===== src/rtl/tetris_pkg.sv =====
// Shared board geometry, colour-index width, FSM state type and the
// 8-entry colour palette used by the playfield renderer.
//   COLS/ROWS  : board size in cells
//   COLOR_W    : width of a cell colour index (0 = empty)
//   ADDR_W     : board RAM address width (row*COLS+col)
//   palette_rgb: colour index -> 12-bit 4:4:4 colour
//   cell_addr  : (row, col) -> linear board address, shift/add only
package tetris_pkg;

  localparam int COLS    = 10;
  localparam int ROWS    = 20;
  localparam int CELLS   = COLS * ROWS;
  localparam int COLOR_W = 3;
  localparam int ADDR_W  = 8;

  typedef enum logic {
    ST_CLEAR = 1'b0,
    ST_RUN   = 1'b1
  } fsm_state_e;

  // Entries 1..7: cyan, yellow, purple, green, red, blue, orange.
  function automatic logic [11:0] palette_rgb(input logic [COLOR_W-1:0] idx);
    logic [11:0] c;
    case (idx)
      3'd1:    c = 12'h0FF;
      3'd2:    c = 12'hFF0;
      3'd3:    c = 12'h80F;
      3'd4:    c = 12'h0F0;
      3'd5:    c = 12'hF00;
      3'd6:    c = 12'h00F;
      3'd7:    c = 12'hF80;
      default: c = 12'h000;
    endcase
    return c;
  endfunction

  // row*10 + col computed as (row<<3) + (row<<1) + col.
  function automatic logic [ADDR_W-1:0] cell_addr(input logic [4:0] row,
                                                  input logic [3:0] col);
    return ({3'b000, row} << 3) + ({3'b000, row} << 1) + {4'b0000, col};
  endfunction

endpackage


===== src/rtl/board_ram.sv =====
// Board storage: one write port, one synchronous read port, read-first.
//   clk, rst           : clock, async active-low reset (read register only)
//   we, waddr, wdata   : write port
//   raddr, rdata       : read port, data valid the cycle after raddr
// The array itself is not reset; the renderer's clear sweep empties it.
module board_ram #(
  parameter int DEPTH = 200,
  parameter int WIDTH = 3,
  parameter int AW    = $clog2(DEPTH)
) (
  input  logic             clk,
  input  logic             rst,
  input  logic             we,
  input  logic [AW-1:0]    waddr,
  input  logic [WIDTH-1:0] wdata,
  input  logic [AW-1:0]    raddr,
  output logic [WIDTH-1:0] rdata
);

  logic [WIDTH-1:0] r_mem [DEPTH];
  logic [WIDTH-1:0] r_rdata;

  always_ff @(posedge clk) begin
    if (we) r_mem[waddr] <= wdata;
  end

  // Non-blocking read of the array returns the pre-write value on a
  // same-address collision (read-first).
  always_ff @(posedge clk or negedge rst) begin
    if (!rst) r_rdata <= '0;
    else      r_rdata <= r_mem[raddr];
  end

  assign rdata = r_rdata;

endmodule


===== src/rtl/playfield_render.sv =====
// Tetris playfield renderer: maps VGA pixel coordinates onto a 10x20 board,
// draws a 2-pixel border, and outputs the pixel colour with syncs aligned.
//   clk, rst                 : pixel clock, async active-low reset
//   pixel_x/y, video_on      : coordinates and active flag from sync gen
//   hsync, vsync             : active-low syncs from sync gen
//   wr_en/col/row/color      : board cell write (ignored while busy)
//   clear                    : request to empty the board (clear sweep)
//   busy                     : clear sweep in progress
//   rgb, hsync_o, vsync_o    : colour and syncs, 2 clocks after inputs
//   frame_tick               : pulse after vsync falling edge is sampled
//   dbg_state                : FSM state (0 = CLEAR, 1 = RUN)
module playfield_render
  import tetris_pkg::*;
#(
  parameter int X0      = 240,
  parameter int Y0      = 80,
  parameter int CELL_PX = 16
) (
  input  logic         clk,
  input  logic         rst,
  input  logic [9:0]   pixel_x,
  input  logic [9:0]   pixel_y,
  input  logic         video_on,
  input  logic         hsync,
  input  logic         vsync,
  input  logic         wr_en,
  input  logic [3:0]   wr_col,
  input  logic [4:0]   wr_row,
  input  logic [2:0]   wr_color,
  input  logic         clear,
  output logic         busy,
  output logic [11:0]  rgb,
  output logic         hsync_o,
  output logic         vsync_o,
  output logic         frame_tick,
  output logic         dbg_state
);

  localparam int          SH        = $clog2(CELL_PX);
  localparam int          FW        = COLS * CELL_PX;
  localparam int          FH        = ROWS * CELL_PX;
  localparam logic [10:0] FX_LO     = 11'(X0);
  localparam logic [10:0] FX_HI     = 11'(X0 + FW);
  localparam logic [10:0] FY_LO     = 11'(Y0);
  localparam logic [10:0] FY_HI     = 11'(Y0 + FH);
  localparam logic [10:0] BX_LO     = 11'(X0 - 2);
  localparam logic [10:0] BX_HI     = 11'(X0 + FW + 2);
  localparam logic [10:0] BY_LO     = 11'(Y0 - 2);
  localparam logic [10:0] BY_HI     = 11'(Y0 + FH + 2);
  localparam logic [9:0]  CELL_MASK = 10'(CELL_PX - 1);

  fsm_state_e        r_state;
  logic [ADDR_W-1:0] r_clr_addr;
  logic              r_busy;

  // Stage 1 registers
  logic r1_video_on, r1_in_field, r1_border, r1_edge, r1_mask;
  logic r1_hsync, r1_vsync;
  // Stage 2 registers
  logic [11:0] r_rgb;
  logic        r_hsync2, r_vsync2, r_frame_tick;

  logic [10:0]        w_px, w_py;
  logic [9:0]         w_dx, w_dy;
  logic               w_in_field, w_border, w_edge;
  logic [ADDR_W-1:0]  w_rd_addr;
  logic               w_user_ok, w_we;
  logic [ADDR_W-1:0]  w_waddr;
  logic [COLOR_W-1:0] w_wdata, w_ram_rdata, w_cell;
  logic [11:0]        w_rgb_next;

  // ---------------- address mapping (stage 1 combinational) -------------
  assign w_px = {1'b0, pixel_x};
  assign w_py = {1'b0, pixel_y};
  assign w_dx = pixel_x - 10'(X0);
  assign w_dy = pixel_y - 10'(Y0);

  assign w_in_field = video_on && (w_px >= FX_LO) && (w_px < FX_HI)
                               && (w_py >= FY_LO) && (w_py < FY_HI);
  assign w_border   = video_on && !w_in_field
                   && (w_px >= BX_LO) && (w_px < BX_HI)
                   && (w_py >= BY_LO) && (w_py < BY_HI);
  assign w_edge     = ((w_dx & CELL_MASK) == 10'd0) || ((w_dy & CELL_MASK) == 10'd0);
  // Outside the field the read address is parked at 0 to stay in range.
  assign w_rd_addr  = w_in_field ? cell_addr(5'(w_dy >> SH), 4'(w_dx >> SH)) : '0;

  // ---------------- write port: sweep owns it while clearing ------------
  assign w_user_ok = wr_en && (wr_col < 4'(COLS)) && (wr_row < 5'(ROWS)) && !r_busy;
  assign w_we      = (r_state == ST_CLEAR) || w_user_ok;
  assign w_waddr   = (r_state == ST_CLEAR) ? r_clr_addr : cell_addr(wr_row, wr_col);
  assign w_wdata   = (r_state == ST_CLEAR) ? '0 : wr_color;

  board_ram #(
    .DEPTH (CELLS),
    .WIDTH (COLOR_W)
  ) u_board_ram (
    .clk   (clk),
    .rst   (rst),
    .we    (w_we),
    .waddr (w_waddr),
    .wdata (w_wdata),
    .raddr (w_rd_addr),
    .rdata (w_ram_rdata)
  );

  // ---------------- clear FSM ----------------
  always_ff @(posedge clk or negedge rst) begin
    if (!rst) begin
      r_state    <= ST_CLEAR;
      r_clr_addr <= '0;
      r_busy     <= 1'b1;
    end else if (clear) begin
      r_state    <= ST_CLEAR;
      r_clr_addr <= '0;
      r_busy     <= 1'b1;
    end else begin
      case (r_state)
        ST_CLEAR: begin
          if (r_clr_addr == ADDR_W'(CELLS - 1)) begin
            r_state    <= ST_RUN;
            r_clr_addr <= '0;
            r_busy     <= 1'b0;
          end else begin
            r_clr_addr <= r_clr_addr + 1'b1;
          end
        end
        default: begin
          r_state <= ST_RUN;
          r_busy  <= 1'b0;
        end
      endcase
    end
  end

  // ---------------- stage 1 ----------------
  always_ff @(posedge clk or negedge rst) begin
    if (!rst) begin
      r1_video_on <= 1'b0;
      r1_in_field <= 1'b0;
      r1_border   <= 1'b0;
      r1_edge     <= 1'b0;
      r1_mask     <= 1'b0;
      r1_hsync    <= 1'b1;
      r1_vsync    <= 1'b1;
    end else begin
      r1_video_on <= video_on;
      r1_in_field <= w_in_field;
      r1_border   <= w_border;
      r1_edge     <= w_edge;
      r1_mask     <= r_busy;
      r1_hsync    <= hsync;
      r1_vsync    <= vsync;
    end
  end

  // ---------------- stage 2 colour select ----------------
  always_comb begin
    // While clearing, stale RAM contents must not show through.
    w_cell     = r1_mask ? '0 : w_ram_rdata;
    w_rgb_next = 12'h000;
    if (!r1_video_on) begin
      w_rgb_next = 12'h000;
    end else if (r1_border) begin
      w_rgb_next = 12'hFFF;
    end else if (r1_in_field) begin
      if (w_cell == '0) w_rgb_next = r1_edge ? 12'h333 : 12'h222;
      else              w_rgb_next = palette_rgb(w_cell);
    end
  end

  always_ff @(posedge clk or negedge rst) begin
    if (!rst) begin
      r_rgb        <= 12'h000;
      r_hsync2     <= 1'b1;
      r_vsync2     <= 1'b1;
      r_frame_tick <= 1'b0;
    end else begin
      r_rgb        <= w_rgb_next;
      r_hsync2     <= r1_hsync;
      r_vsync2     <= r1_vsync;
      // r1_vsync is the previous vsync sample: high then low -> tick.
      r_frame_tick <= r1_vsync && !vsync;
    end
  end

  assign rgb        = r_rgb;
  assign hsync_o    = r_hsync2;
  assign vsync_o    = r_vsync2;
  assign frame_tick = r_frame_tick;
  assign busy       = r_busy;
  assign dbg_state  = r_state;

endmodule


===== config.mk =====
export PLATFORM = ihp-sg13g2
export DESIGN_NAME = playfield_render
export DESIGN_NICKNAME = d
export VERILOG_FILES = /design/src/rtl/tetris_pkg.sv /design/src/rtl/board_ram.sv /design/src/rtl/playfield_render.sv
export SDC_FILE = /design/constraint.sdc
export NUM_CORES = 1
export LEC_CHECK = 0
export BUFFER_PORTS_ARGS = -buffer_cell sg13g2_buf_2
export CORE_ASPECT_RATIO = 0.8
export CORE_MARGIN = 24
export CORE_UTILIZATION = 56
export CTS_BUF_LIST = sg13g2_buf_4 sg13g2_buf_8
export CTS_CLUSTER_SIZE = 6
export DETAILED_ROUTE_END_ITERATION = 7
export HOLD_SLACK_MARGIN = 0.1
export PLACE_DENSITY = 0.82
export SYNTH_ARGS = -nofsm -noshare
export SYNTH_HDL_FRONTEND = slang
export SYNTH_HIERARCHICAL = 1
export SYNTH_SLANG_ARGS = --single-unit

===== constraint.sdc =====
create_clock -name clk -period 3.1 [get_ports clk]
set_input_delay 0.62 -clock clk [delete_from_list [all_inputs] [get_ports clk]]
set_output_delay 0.62 -clock clk [all_outputs]
set_load 0.02 [all_outputs]

* Word-level counts from Yosys, hierarchy flattened
Memories as Yosys holds them, arrays and structs flattened. A register that Yosys moved wholly into a read port is not among the register bits.
Index checks and enable logic that the tools add are counted.
** Word-level totals
- Register bits :: 32
- Memories :: 1
- Memory bits (writable) :: 600
- Bits of input ports :: 39
- Word-level logic and storage cells :: 86
- Output and inout bits :: 17
** Cells by class
- Reductions and logical operators :: 23
- Eq/ne operators :: 9
- Magnitude comparators :: 10
- Add/subtract/negate cells :: 7
- Multiplexer cells :: 21
- Bitwise logic cells :: 1
** Memories
- u_board_ram.r_mem :: words 200, bits a word 3, rd ports 1, clocked after memory_dff 1, write ports 1, line board_ram.sv:20 : logic [WIDTH-1:0] r_mem [DEPTH];
** Operators with widths (number)
- 12-bit one-hot mux with 7 select lines :: 1
- 12-bit 2-to-1 mux :: 4
- 10-bit by 9-bit less-than comparator with 1-bit output, second input constant :: 4
- 8-bit 2-to-1 mux :: 5
- 10-bit by 7-bit >= comparator with 1-bit output, second input constant :: 2
- 10-bit by 8-bit >= comparator with 1-bit output, second input constant :: 2
- 10-bit zero test :: 2
- 8-bit by 4-bit adder with 8-bit output :: 2
- 8-bit by 6-bit adder with 8-bit output :: 2
- 1-bit logical AND :: 13
- 3-bit == test, second input constant :: 4
- 9-bit 2-to-1 mux :: 1
- 9-bit by 7-bit subtractor with 9-bit output, second input constant :: 1
- 8-bit by 1-bit adder with 8-bit output, second input constant :: 1
- 8-bit == test, second input constant :: 1
- 1-bit 2-to-1 mux :: 8
- 8-bit subtractor, second input constant :: 1
- 3-bit by 2-bit == test with 1-bit output, second input constant :: 2
- 3-bit 2-to-1 mux :: 2
- 5-bit less-than comparator, second input constant :: 1
- 1-bit zero test :: 4
- 4-bit less-than comparator, second input constant :: 1
- 3-bit by 1-bit == test with 1-bit output, second input constant :: 1
- 3-bit zero test :: 1
- 4 further kinds :: 5

* Logic depth before layout (Yosys ltp)
Gate-level depths: netlist of run 1.
- Depth after elaboration :: 11
- Depth in mapped cells :: 19
- Gate-level depth less buffers :: 15

* Hierarchy
The synthesis of run 1 kept the hierarchy.
** By module, submodules not included
- board_ram :: area each 53012.1 µm², times used 1, cells each 2052, sequential area each 29540.2 µm²
- playfield_render :: area each 4539.3 µm², times used 1, cells each 337, sequential area each 1518.7 µm²

* Least setup slack after synthesis of run 1
No wires, ideal clock.
- Path type :: input port to flip-flop
- Start point :: input port pixel_y[5]
- End point :: register u_board_ram.r_rdata[1] (netlist: u_board_ram/rdata[1]) (read register of u_board_ram.r_mem)
- Setup slack :: 0.578 ns
- Buffers on the path :: 6
- Stages on the path :: 16
- Arrival :: 2.403 ns
- Library setup time :: 0.119 ns
- Required time :: 2.981 ns
- Path through :: buf_8 > inv_1 > a21oi_1 > or3_1 > nand4_1 > buf_4 > nor2_1 > buf_8 > buf_16 > buf_16 > buf_16 > mux4_1 > mux4_1 > a221oi_1 > a221oi_1 > a21o_1
** Between the ends
- Cells in the longest elaborated chain, start to end :: 4
- Elaborated cells between the ends (all ways) :: 8
- Those cells by class :: add/sub (3); order compare (2); mux (1); reduce/logical (2)
** Ends and longest elaborated chain
- start: declaration :: line playfield_render.sv:22 : input logic [9:0] pixel_y,
- 9-bit by 7-bit subtractor with 9-bit output or 10-bit by 7-bit >= comparator with 1-bit output (tied branches) :: line playfield_render.sv:76, playfield_render.sv:79
- 8-bit by 6-bit adder with 8-bit output or 1-bit logical AND (tied branches) :: line tetris_pkg.sv:40, playfield_render.sv:79
- 8-bit by 4-bit adder with 8-bit output or 1-bit logical AND (tied branches) :: line tetris_pkg.sv:40, playfield_render.sv:79
- 8-bit 2-to-1 mux (*) :: line playfield_render.sv:85 : assign w_rd_addr = w_in_field ? cell_addr(5'(w_dy >> SH), 4'(w_dx >> SH)) : '0;
- named net w_rd_addr[2] :: line playfield_render.sv:66 : logic [ADDR_W-1:0] w_rd_addr;
- end: declaration :: line board_ram.sv:21 : logic [WIDTH-1:0] r_rdata;
Mark *: on every way through the listed nets, which the timed path passes. The rest lies on a longest branch.
A chain may end at the register's enable or synchronous reset.

* Worst setup path after layout of run 1
- Start point :: input port pixel_y[5]
- End point :: register u_board_ram.r_rdata[2] (netlist: u_board_ram/rdata[2]) (read register of u_board_ram.r_mem)
** Between the ends
- Cells in the longest elaborated chain, start to end :: 4
- Elaborated cells between the ends (all ways) :: 8
- Those cells by class :: add/sub (3); order compare (2); mux (1); reduce/logical (2)
** Ends and longest elaborated chain
- 10-bit by 7-bit >= comparator with 1-bit output :: line playfield_render.sv:79 : && (w_py >= FY_LO) && (w_py < FY_HI);
- 1-bit logical AND :: line playfield_render.sv:79
- 1-bit logical AND (*) :: line playfield_render.sv:79
- 8-bit 2-to-1 mux (*) :: line playfield_render.sv:85
- named net w_rd_addr[0] :: line playfield_render.sv:66
Marked as above.

==> results.json, run 1 <==
{
  "status": "finished, violations left",
  "failed_checks": "fanout limit",
  "final_nets": 3304,
  "port_buffers": 55,
  "ios": 56,
  "hold_viol_final": 0,
  "die_area_sq_um": 136000,
  "path_class": "in2reg",
  "fmax_mhz": 344,
  "arrival_ps": 3160,
  "final_area_sq_um": 65700,
  "clk_pin_slew_ps": 30,
  "slowest_stage": "nor2_1",
  "syn_inst": 2389,
  "grt_pass1_vias": 22300,
  "diodes": 0,
  "placed_area_sq_um": 62700,
  "synth_commonest_cells": "634 x dfrbpq_1, 624 x mux2_1, 216 x nor2_1",
  "yosysSeqAreaShare_pct": 54.0,
  "min-delay-start": "r1_hsync",
  "synth-main-ff-cell": "dfrbpq_1",
  "fanout_violations": 1,
  "rsz0062_at_grt": "no",
  "cts.sinks": 634,
  "yosys.area.top_type_share_pct": 54.0,
  "postCtsSetupBuffers": 0,
  "cts_max_path_buffers": 3,
  "avgSynthCellArea_sq_um": 24.1,
  "synth-seq-cells": 634,
  "final_util_pct": 64.8,
  "vias_per_cell": 6.37,
  "slew_violations": 0,
  "cts.root.buffer_cell": "buf_8",
  "worstSetupEndpointType": "register",
  "die_y_microns": 335,
  "cts_buffers": 123,
  "postRouteAntennaNets": 0,
  "layout-drive-gt1-share_pct": 9.54,
  "grt_pass1_wl_mm": 171,
  "worst_slew_pin_slew_ps": 528,
  "crit_path_max_incr_delay_ps": 220,
  "grtUsageTotal_pct": 10.7,
  "grt-ovfl-total": 0,
  "syn_to_final_growth_pct": 14.2,
  "gp_congestion": 0.505,
  "insertion_delay_ps": 380,
  "vias": 20800,
  "tritoncts": "done",
  "ys_warn_count": 4,
  "crit_fanout": 8,
  "initial_core_util_pct": 56.7,
  "finClkSkew_ps": 16.2,
  "synth_area_leaders": "dfrbpq_1 54%, mux2_1 20%, mux4_1 9.9%",
  "peakVddDrop_v": 0.00471,
  "fin_crit_ps": 2910,
  "setup_viol": 0,
  "taps": 0,
  "worstHoldPathType": "reg2reg",
  "crit_path_cell_trace": "buf_2 > inv_1 > a21oi_1 > or3_1 > nand4_1 > buf_1 > nor2_1 > buf_8 > buf_2 > buf_8 > buf_1 > buf_2 > mux4_1 > a22oi_1 > a21oi_1 > nor3_1 > a21oi_1 > o21ai_1 > o21ai_1",
  "post_cts_resize_count": 0,
  "die_w_microns": 406,
  "drtIter0Drc": 1405,
  "drc": 0,
  "power_leakage_uw": 2.65,
  "maxCapViolations": 0,
  "relSlewSlack_pct": 78.9,
  "crit_start": "pixel_y[5]",
  "yosysMostFrequentCell": "dfrbpq_1",
  "r2r-start": "dbg_state",
  "period_share_pct": 93.8,
  "wl_per_cell_microns": 34.7,
  "detailed_place_hpwl_mm": 87.5,
  "row_count": 75,
  "firstDrtPassIters": 5,
  "netlist_area_sq_um": 57600,
  "antenna_found_initial": 0,
  "core_area_sq_um": 102000,
  "htree_levels": 4,
  "yosysTopAreaCell": "dfrbpq_1",
  "hold_buffers": 0,
  "cp-start-kind": "input pin",
  "wl_mm": 113,
  "cp.required_ps": 3350,
  "ys_types": 42,
  "grt_start_max_net_pins": 17,
  "powerDensity_nw_per_um2": 257
}
==> metal layers <==
layer,global-route usage [%],wire [microns],up-vias
Metal5,0.0349,186,-
Metal3,18.7,54100,540
Metal2,24.5,55900,9870
Metal1,-,-,10400
Metal4,0.232,3270,16
==> critical path, delay by kind of cell <==
family	cells	cell delay (ps)
and+or+nand+nor	4	680
AOI/OAI and AO/OA	6	550
buffers and inverters	8	1130
muxes	1	150
==> cells in the final DEF, fill, tap and decap left out, types with 17 or more instances in the layout <==
cell | synthesis | routed
nand2b_1 | 42 | 42
o21ai_1 | 58 | 58
nand2_1 | 104 | 104
tiehi | 1 | 600
inv_1 | 26 | 26
a21oi_1 | 44 | 44
buf_8 | 29 | 156
and2_1 | 21 | 21
nand4_1 | 17 | 17
nor2b_1 | 30 | 30
buf_2 | 38 | 97
dfrbpq_1 | 634 | 634
mux2_1 | 624 | 624
nor2_1 | 216 | 216
nand3_1 | 28 | 28
buf_4 | 43 | 22
xnor2_1 | 21 | 21
mux4_1 | 150 | 150
nor3_1 | 19 | 19
buf_1 | 105 | 227
a22oi_1 | 36 | 36
==> power breakdown <==
group          internal, uW  switching (uW)
clock                  3040            2160
sequential            11100            17.3
combinational           241             326
==> path summary, 6_finish.rpt <==
kind / to / slack [ps] / depth (start not counted)
max: u_board_ram/rdata[2] / 190 / 19
min: hsync_o / 190 / 0
max reg2reg: u_board_ram/r_mem[184][1] / 700 / 10
min reg2reg: hsync_o / 190 / 0
max in group asynchronous: r_clr_addr[5] / 1970 / 3
min in group asynchronous: frame_tick / 470 / 1
==> cell type report <==
type	instances	area (sq um)
Clock inverter	1	7.26
Inverter	28	156
Timing Repair Buffer	373	3480
Tie cell	600	4350
Fill cell	4503	35800
Multi-Input combinational cell	1505	23600
Clock buffer	129	3040
Sequential cell	634	31100
==> state kept, by name (all words and copies together) (netlist names), 3 cells and up <==
register and count:
r_clr_addr 8, rgb 11, u_board_ram/r_mem 600, u_board_ram/rdata 3
==> cells by family (layout without fill, tap and decap cells) <==
group                  count (synthesis)  count (layout)  synth area share (%)
AO/OA/AOI/OAI                        162             162                  2.85
XOR/XNOR                              30              30                 0.757
buffers and inverters                249             531                  4.94
flip-flops                           634             634                  54.0
multiplexers                         774             774                  29.6
other                                  1             600                0.0126
AND/OR/NAND/NOR                      539             539                  7.87
==> through the flow <==
| stage | power, uW | TNS, ps | instances | setup slack (ps) | hold WS (ps) |
|---|---|---|---|---|---|
| after floorplan | 11700 | 0 | 2988 | 578 | 184 |
| final | 16900 | 0 | 3270 | 192 | 192 |
| after CTS | 16900 | 0 | 3270 | 311 | 193 |
| after global routing | 17300 | 0 | 3270 | 87.4 | 193 |
| after global placement | 11800 | 0 | 3139 | 21.6 | 185 |
| after detailed placement | 11800 | -241 | 3140 | -113 | 186 |
Power figures use the tool's default switching activity.
==> run 2, diff against run 1 <==
--- a/config.mk
+++ b/config.mk
@@ -12,8 +12,9 @@
 export CTS_BUF_LIST = sg13g2_buf_4 sg13g2_buf_8
 export CTS_CLUSTER_SIZE = 6
 export DETAILED_ROUTE_END_ITERATION = 7
+export GPL_TIMING_DRIVEN = 1
 export HOLD_SLACK_MARGIN = 0.1
-export PLACE_DENSITY = 0.82
+export PLACE_DENSITY = 0.85
 export SYNTH_ARGS = -nofsm -noshare
 export SYNTH_HDL_FRONTEND = slang
 export SYNTH_HIERARCHICAL = 1
==> constraint.sdc (replaced) <==
create_clock -name clk -period 2.5 [get_ports clk]
set_input_delay 0.5 -clock clk [delete_from_list [all_inputs] [get_ports clk]]
set_output_delay 0.5 -clock clk [all_outputs]
set_load 0.02 [all_outputs]
==> run 2 against run 1 <==
The run ends with fanout limit, setup timing unresolved. Sequential share of layout area shrank 1.4 points. Flip-flop and latch count unchanged. Setup slack got worse by 200 ps. Non-clock buffer count increased by 160. Critical path depth increased by 2. Cell area up 3.1%. Largest cell class unchanged. Largest power group unchanged.
==> results.json, run 2 (synthesized netlist as in run 1, its figures left out) <==
{
  "cts.root.buffer_cell": "buf_8",
  "status": "finished, violations left",
  "wl_per_cell_microns": 34.0,
  "antenna_found_initial": 0,
  "vias": 21700,
  "relSlewSlack_pct": 84.8,
  "port_buffers": 55,
  "row_count": 75,
  "final_cells": 3430,
  "dp.cells": 3293,
  "htree_levels": 4,
  "crit_fanout": 8,
  "peakVddDrop_v": 0.00554,
  "fin_crit_ps": 2510,
  "grt_pass1_vias": 22900,
  "placed_area_sq_um": 64600,
  "final_area_sq_um": 67800,
  "powerDensity_nw_per_um2": 310,
  "period_share_pct": 100,
  "hold_viol_final": 0,
  "clk_pin_slew_ps": 30,
  "hold_buffers": 0,
  "fmax_mhz": 399,
  "seq_area_sq_um": 31100,
  "wl_mm": 117,
  "mostFrequentLayoutCells": "634 x dfrbpq_1, 624 x mux2_1, 600 x tiehi",
  "crit_path_max_incr_delay_ps": 200,
  "fanout_violations": 1,
  "final_nets": 3464,
  "path_class": "in2reg",
  "cts_buffers": 123,
  "multi_input_area_sq_um": 23700,
  "setup_slack_ps": -7.83,
  "metal2_length_mm": 58.6,
  "worst_slew_pin_slew_ps": 381,
  "die_y_microns": 335,
  "drtIter0Drc": 1312,
  "cts.sinks": 634,
  "cts_max_path_buffers": 3,
  "firstDrtPassIters": 5,
  "swShare_pct": 15.0,
  "grt_pass1_wl_mm": 175,
  "tritoncts": "done",
  "die_w_microns": 406,
  "worstSetupEndpointType": "register",
  "pwr-share-seq_pct": 65.6,
  "intPower_uw": 17900,
  "setup_tns_ps": -7.83,
  "maxCapViolations": 0,
  "cp-start-kind": "input pin",
  "finClkSkew_ps": 12.4,
  "setup_viol": 1,
  "largest_reg_flops": 600,
  "detailed_place_hpwl_mm": 90.5,
  "grt-ovfl-total": 0,
  "postRouteAntennaNets": 0,
  "drc": 0,
  "clkPwrFrac_pct": 30.8,
  "crit_path_cell_trace": "buf_2 > nand2b_2 > a221oi_1 > buf_2 > nor4_2 > buf_1 > a21o_1 > a221oi_1 > xnor2_1 > nor2_2 > buf_8 > buf_16 > buf_4 > nor2b_2 > buf_1 > a22oi_1 > a21oi_1 > nor3_1 > a21oi_1 > o21ai_1 > o21ai_1",
  "cp.required_ps": 2740,
  "final_common_cell": "dfrbpq_1",
  "arrival_ps": 2750,
  "grt_start_max_net_pins": 17,
  "failed_checks": "fanout limit, setup timing",
  "core_area_sq_um": 102000,
  "fill_cells": 4333,
  "p_comb_share_pct": 3.6,
  "layout-drive-gt1-share_pct": 12.5,
  "power_leakage_uw": 2.58,
  "syn_to_final_growth_pct": 17.8,
  "slew_violations": 0,
  "gp_congestion": 0.515,
  "grtUsageTotal_pct": 11.0,
  "worstHoldPathType": "reg2reg",
  "vias_per_cell": 6.32,
  "dr_wl_metal3_mm": 53.0,
  "wl_metal4_mm": 4.96,
  "die_area_sq_um": 136000,
  "diodes": 0,
  "ios": 56,
  "switchingPower_uw": 3150,
  "max_flop_register": "u_board_ram/r_mem",
  "insertion_delay_ps": 380,
  "taps": 0,
  "slowest_stage": "nor2b_2",
  "initial_core_util_pct": 56.7
}
-- run 2: cell count changes in the layout (fill, tap and decap cells not counted), sizes merged --
cell	change
buf	+160
-- run 2: timing repair --
action                                  4_1_cts  5_1_grt
setup buffers                                 0        7
endpoints found under the setup margin        1        3
pin swaps                                     0       13
gates cloned                                  0        0
gates resized for setup                       1       13
hold endpoints to repair                      0        0
-- run 2: critical path, delay by kind of cell --
family	cells	cell delay, ps
simple gates	5	510
buf+inv	7	700
compound gates	8	910
xor+xnor	1	120
-- run 2: stage by stage --
step | util [%] | setup WS (ps) | hold WS [ps] | total power [uW]
2_1_floorplan | - | 98.0 | 184 | 14400
3_3_place_gp | 63.7 | -356 | 185 | 14600
3_5_place_dp | 63.7 | -429 | 189 | 14600
4_1_cts | 66.7 | 60.2 | 194 | 21000
5_1_grt | 66.8 | -49.4 | 175 | 21500
6_report | 66.8 | -7.83 | 193 | 21000
-- run 2: final cells by class --
type                            count  area share, %
Inverter                           28          0.230
Timing Repair Buffer              533           8.09
Multi-Input combinational cell   1505           34.9
Clock inverter                      1         0.0107
Clock buffer                      129           4.49
Sequential cell                   634           45.8
Tie cell                          600           6.42
-- run 2: path summary, 6_finish.rpt --
kind,startpoint,end,slack [ps],cells after the start
min,r1_hsync,hsync_o,190,0
min in group asynchronous,rst,busy,400,1
max,pixel_y[4],u_board_ram/rdata[2],-8,21
max in group asynchronous,rst,rgb[4],1560,3
max reg2reg,dbg_state,u_board_ram/r_mem[12][0],360,11
min reg2reg,r1_hsync,hsync_o,190,0
-- run 2: power groups by stage --
stage	sequential, uW	clock, uW	combinational (uW)
2_1_floorplan	13900	0	526
4_1_cts	13800	6460	717
3_3_place_gp	13900	0	695
5_1_grt	13800	6880	812
6_report	13800	6480	761
3_5_place_dp	13900	0	713
-- run 2: per-layer routing --
layer,GRT usage [%],share of wire (%)
Metal2,26.0,50
Metal3,18.2,45
Metal4,0.498,4.2
Metal5,0.0324,0.20
==> run 3, diff against run 2 <==
--- a/config.mk
+++ b/config.mk
@@ -5,6 +5,7 @@
 export SDC_FILE = /design/constraint.sdc
 export NUM_CORES = 1
 export LEC_CHECK = 0
+export ABC_AREA = 1
 export BUFFER_PORTS_ARGS = -buffer_cell sg13g2_buf_2
 export CORE_ASPECT_RATIO = 0.8
 export CORE_MARGIN = 24
@@ -15,6 +16,7 @@
 export GPL_TIMING_DRIVEN = 1
 export HOLD_SLACK_MARGIN = 0.1
 export PLACE_DENSITY = 0.85
+export SKIP_LAST_GASP = 1
 export SYNTH_ARGS = -nofsm -noshare
 export SYNTH_HDL_FRONTEND = slang
 export SYNTH_HIERARCHICAL = 1
==> run 3 against run 2 <==
The flow finishes with violations (fanout limit). Maximum frequency is 3.1% higher. First-iteration DRC count is 63% higher. Sequential share of layout area fell by 2.2 points. Non-clock buffer count up 78. Flip-flop and latch count unchanged. Register-to-register slack hardly changed. Largest cell class unchanged. Critical path depth up 1.
==> results.json, run 3 <==
{
  "status": "finished, violations left",
  "failed_checks": "fanout limit",
  "arrival_ps": 2690,
  "postRouteAntennaNets": 0,
  "gp_congestion": 0.483,
  "drtIter0Drc": 2144,
  "synth-main-ff-cell": "dfrbpq_1",
  "antenna_found_initial": 0,
  "setup_slack_ps": 67.3,
  "worst_slew_pin_slew_ps": 500,
  "ys_types": 31,
  "tritoncts": "done",
  "powerDensity_nw_per_um2": 322,
  "cts_max_path_buffers": 3,
  "period_share_pct": 97.3,
  "r2r_setup_slack_ps": 370,
  "min-delay-start": "r1_hsync",
  "wl_per_cell_microns": 26.8,
  "syn_inst": 3886,
  "relSlewSlack_pct": 80.1,
  "cp-start-kind": "input pin",
  "ys_warn_count": 4,
  "crit_fanout": 8,
  "htree_levels": 4,
  "detailed_place_hpwl_mm": 99.8,
  "fin_crit_ps": 2430,
  "final_area_sq_um": 71100,
  "power_leakage_uw": 2.60,
  "finClkSkew_ps": 14.4,
  "setup_viol": 0,
  "placed_area_sq_um": 67900,
  "wl_mm": 133,
  "cts.sinks": 634,
  "netlist_area_sq_um": 60300,
  "ios": 56,
  "reg2regPathDepth": 9,
  "synth_area_leaders": "dfrbpq_1 52%, o21ai_1 11%, nand2_1 10%",
  "path_class": "in2reg",
  "cp.required_ps": 2760,
  "r2r-start": "dbg_state",
  "dpl_worst_slack_ps": -371,
  "diodes": 0,
  "initial_core_util_pct": 57.2,
  "taps": 0,
  "hold_buffers": 0,
  "final_nets": 4999,
  "vias": 29900,
  "worstSetupEndpointType": "register",
  "slew_violations": 0,
  "yosys.area.top_type_share_pct": 51.5,
  "row_count": 76,
  "whs_ps": 205,
  "core_area_sq_um": 105000,
  "rsz0062_at_grt": "yes",
  "die_area_sq_um": 142000,
  "worstHoldPathType": "reg2reg",
  "synth-seq-cells": 634,
  "fanout_violations": 1,
  "final_cells": 4965,
  "largest_reg_flops": 600,
  "drc": 0,
  "layout-drive-gt1-share_pct": 13.4,
  "yosysSeqAreaShare_pct": 51.5,
  "die_w_microns": 415,
  "grt-ovfl-total": 0,
  "yosysTopAreaCell": "dfrbpq_1",
  "fmax_mhz": 411,
  "final_common_cell": "nand2_1",
  "syn_to_final_growth_pct": 18.0,
  "port_buffers": 55,
  "die_y_microns": 341,
  "grtUsageTotal_pct": 12.0,
  "holdPathStages": 0,
  "hold_viol_final": 0,
  "insertion_delay_ps": 390,
  "firstDrtPassIters": 5,
  "cts_buffers": 123,
  "timing.rr.end": "u_board_ram/r_mem[140][1]",
  "maxCapViolations": 0,
  "mostFrequentLayoutCells": "838 x nand2_1, 746 x o21ai_1, 634 x dfrbpq_1",
  "clk_pin_slew_ps": 30,
  "grt_start_max_net_pins": 17,
  "cts.root.buffer_cell": "buf_8",
  "synth_commonest_cells": "841 x nand2_1, 746 x o21ai_1, 634 x dfrbpq_1",
  "power_uw": 22900,
  "max_flop_register": "u_board_ram/r_mem",
  "dp.cells": 4830,
  "grt_pass1_wl_mm": 204,
  "yosysMostFrequentCell": "nand2_1",
  "vias_per_cell": 6.01,
  "avgSynthCellArea_sq_um": 15.5,
  "peakVddDrop_v": 0.0166,
  "whs_endpoint": "hsync_o",
  "grt_pass1_vias": 29200
}
==> run 3: through the flow <==
stage	utilization, %	setup TNS [ps]
after floorplan	-	0
after global placement	64.5	-1820
after detailed placement	64.5	-10710
after CTS	67.4	0
after global routing	67.5	-218
final	67.5	0
==> run 3: repair_timing <==
item	in CTS	in global routing
gates resized for setup	0	21
endpoints found under the setup margin	0	4
setup buffers	0	5
==> run 3: kinds of logic after synthesis <==
group	synth area share, %
buf+inv	8.60
xor+xnor	0.482
compound gates	13.8
simple gates	25.5
other cells	0.0120
flops	51.5
==> run 3: critical path, stage by stage <==
cell and delay, ps:
buf_2 70, nand2_1 50, inv_2 50, a221oi_1 180
nand4_1 220, buf_1 120, buf_1 110, nor2_2 80
buf_8 100, buf_16 80, buf_16 70, buf_4 110
nor2_1 50, nand3b_1 100, nand3_1 50, nand3_1 150
nand3_1 130, nand3_1 160, nand3_1 70, buf_4 100
nand3_1 80, nand2_1 50
==> run 3: layer usage <==
metal   GRT usage, %  part of all wire [%]  routed length (microns)
Metal5        0.0192                  0.17                      222
Metal4         0.773                   7.1                     9410
Metal3          20.0                    46                    60600
Metal2          27.9                    47                    62800
==> run 3: how the worst max path moves through the flow <==
stage | from | endpoint | slack (ps) | cells after the start
after floorplan | pixel_y[6] | u_board_ram/rdata[0] | 110 | 24
after global placement | pixel_x[6] | u_board_ram/rdata[2] | -230 | 23
after detailed placement | pixel_x[6] | u_board_ram/rdata[1] | -370 | 23
after CTS | pixel_x[6] | u_board_ram/rdata[1] | 2 | 23
after global routing | pixel_x[6] | u_board_ram/rdata[1] | -80 | 20
final | pixel_x[6] | u_board_ram/rdata[2] | 70 | 22
==> run 3: layout make-up <==
cell class	count	area [sq um]
clock buffer	129	3040
clock inverter	1	7.26
fill	4880	34200
inverter	235	1310
multi-input combinational	2755	24100
sequential	634	31100
tie	600	4350
timing repair buffer	611	7290
==> run 3: power by group <==
part,total (uW),internal [uW],switching (uW)
registers,14600,14400,189
logic,1810,675,1130
clock network,6500,3780,2720
total,22900,18900,4040
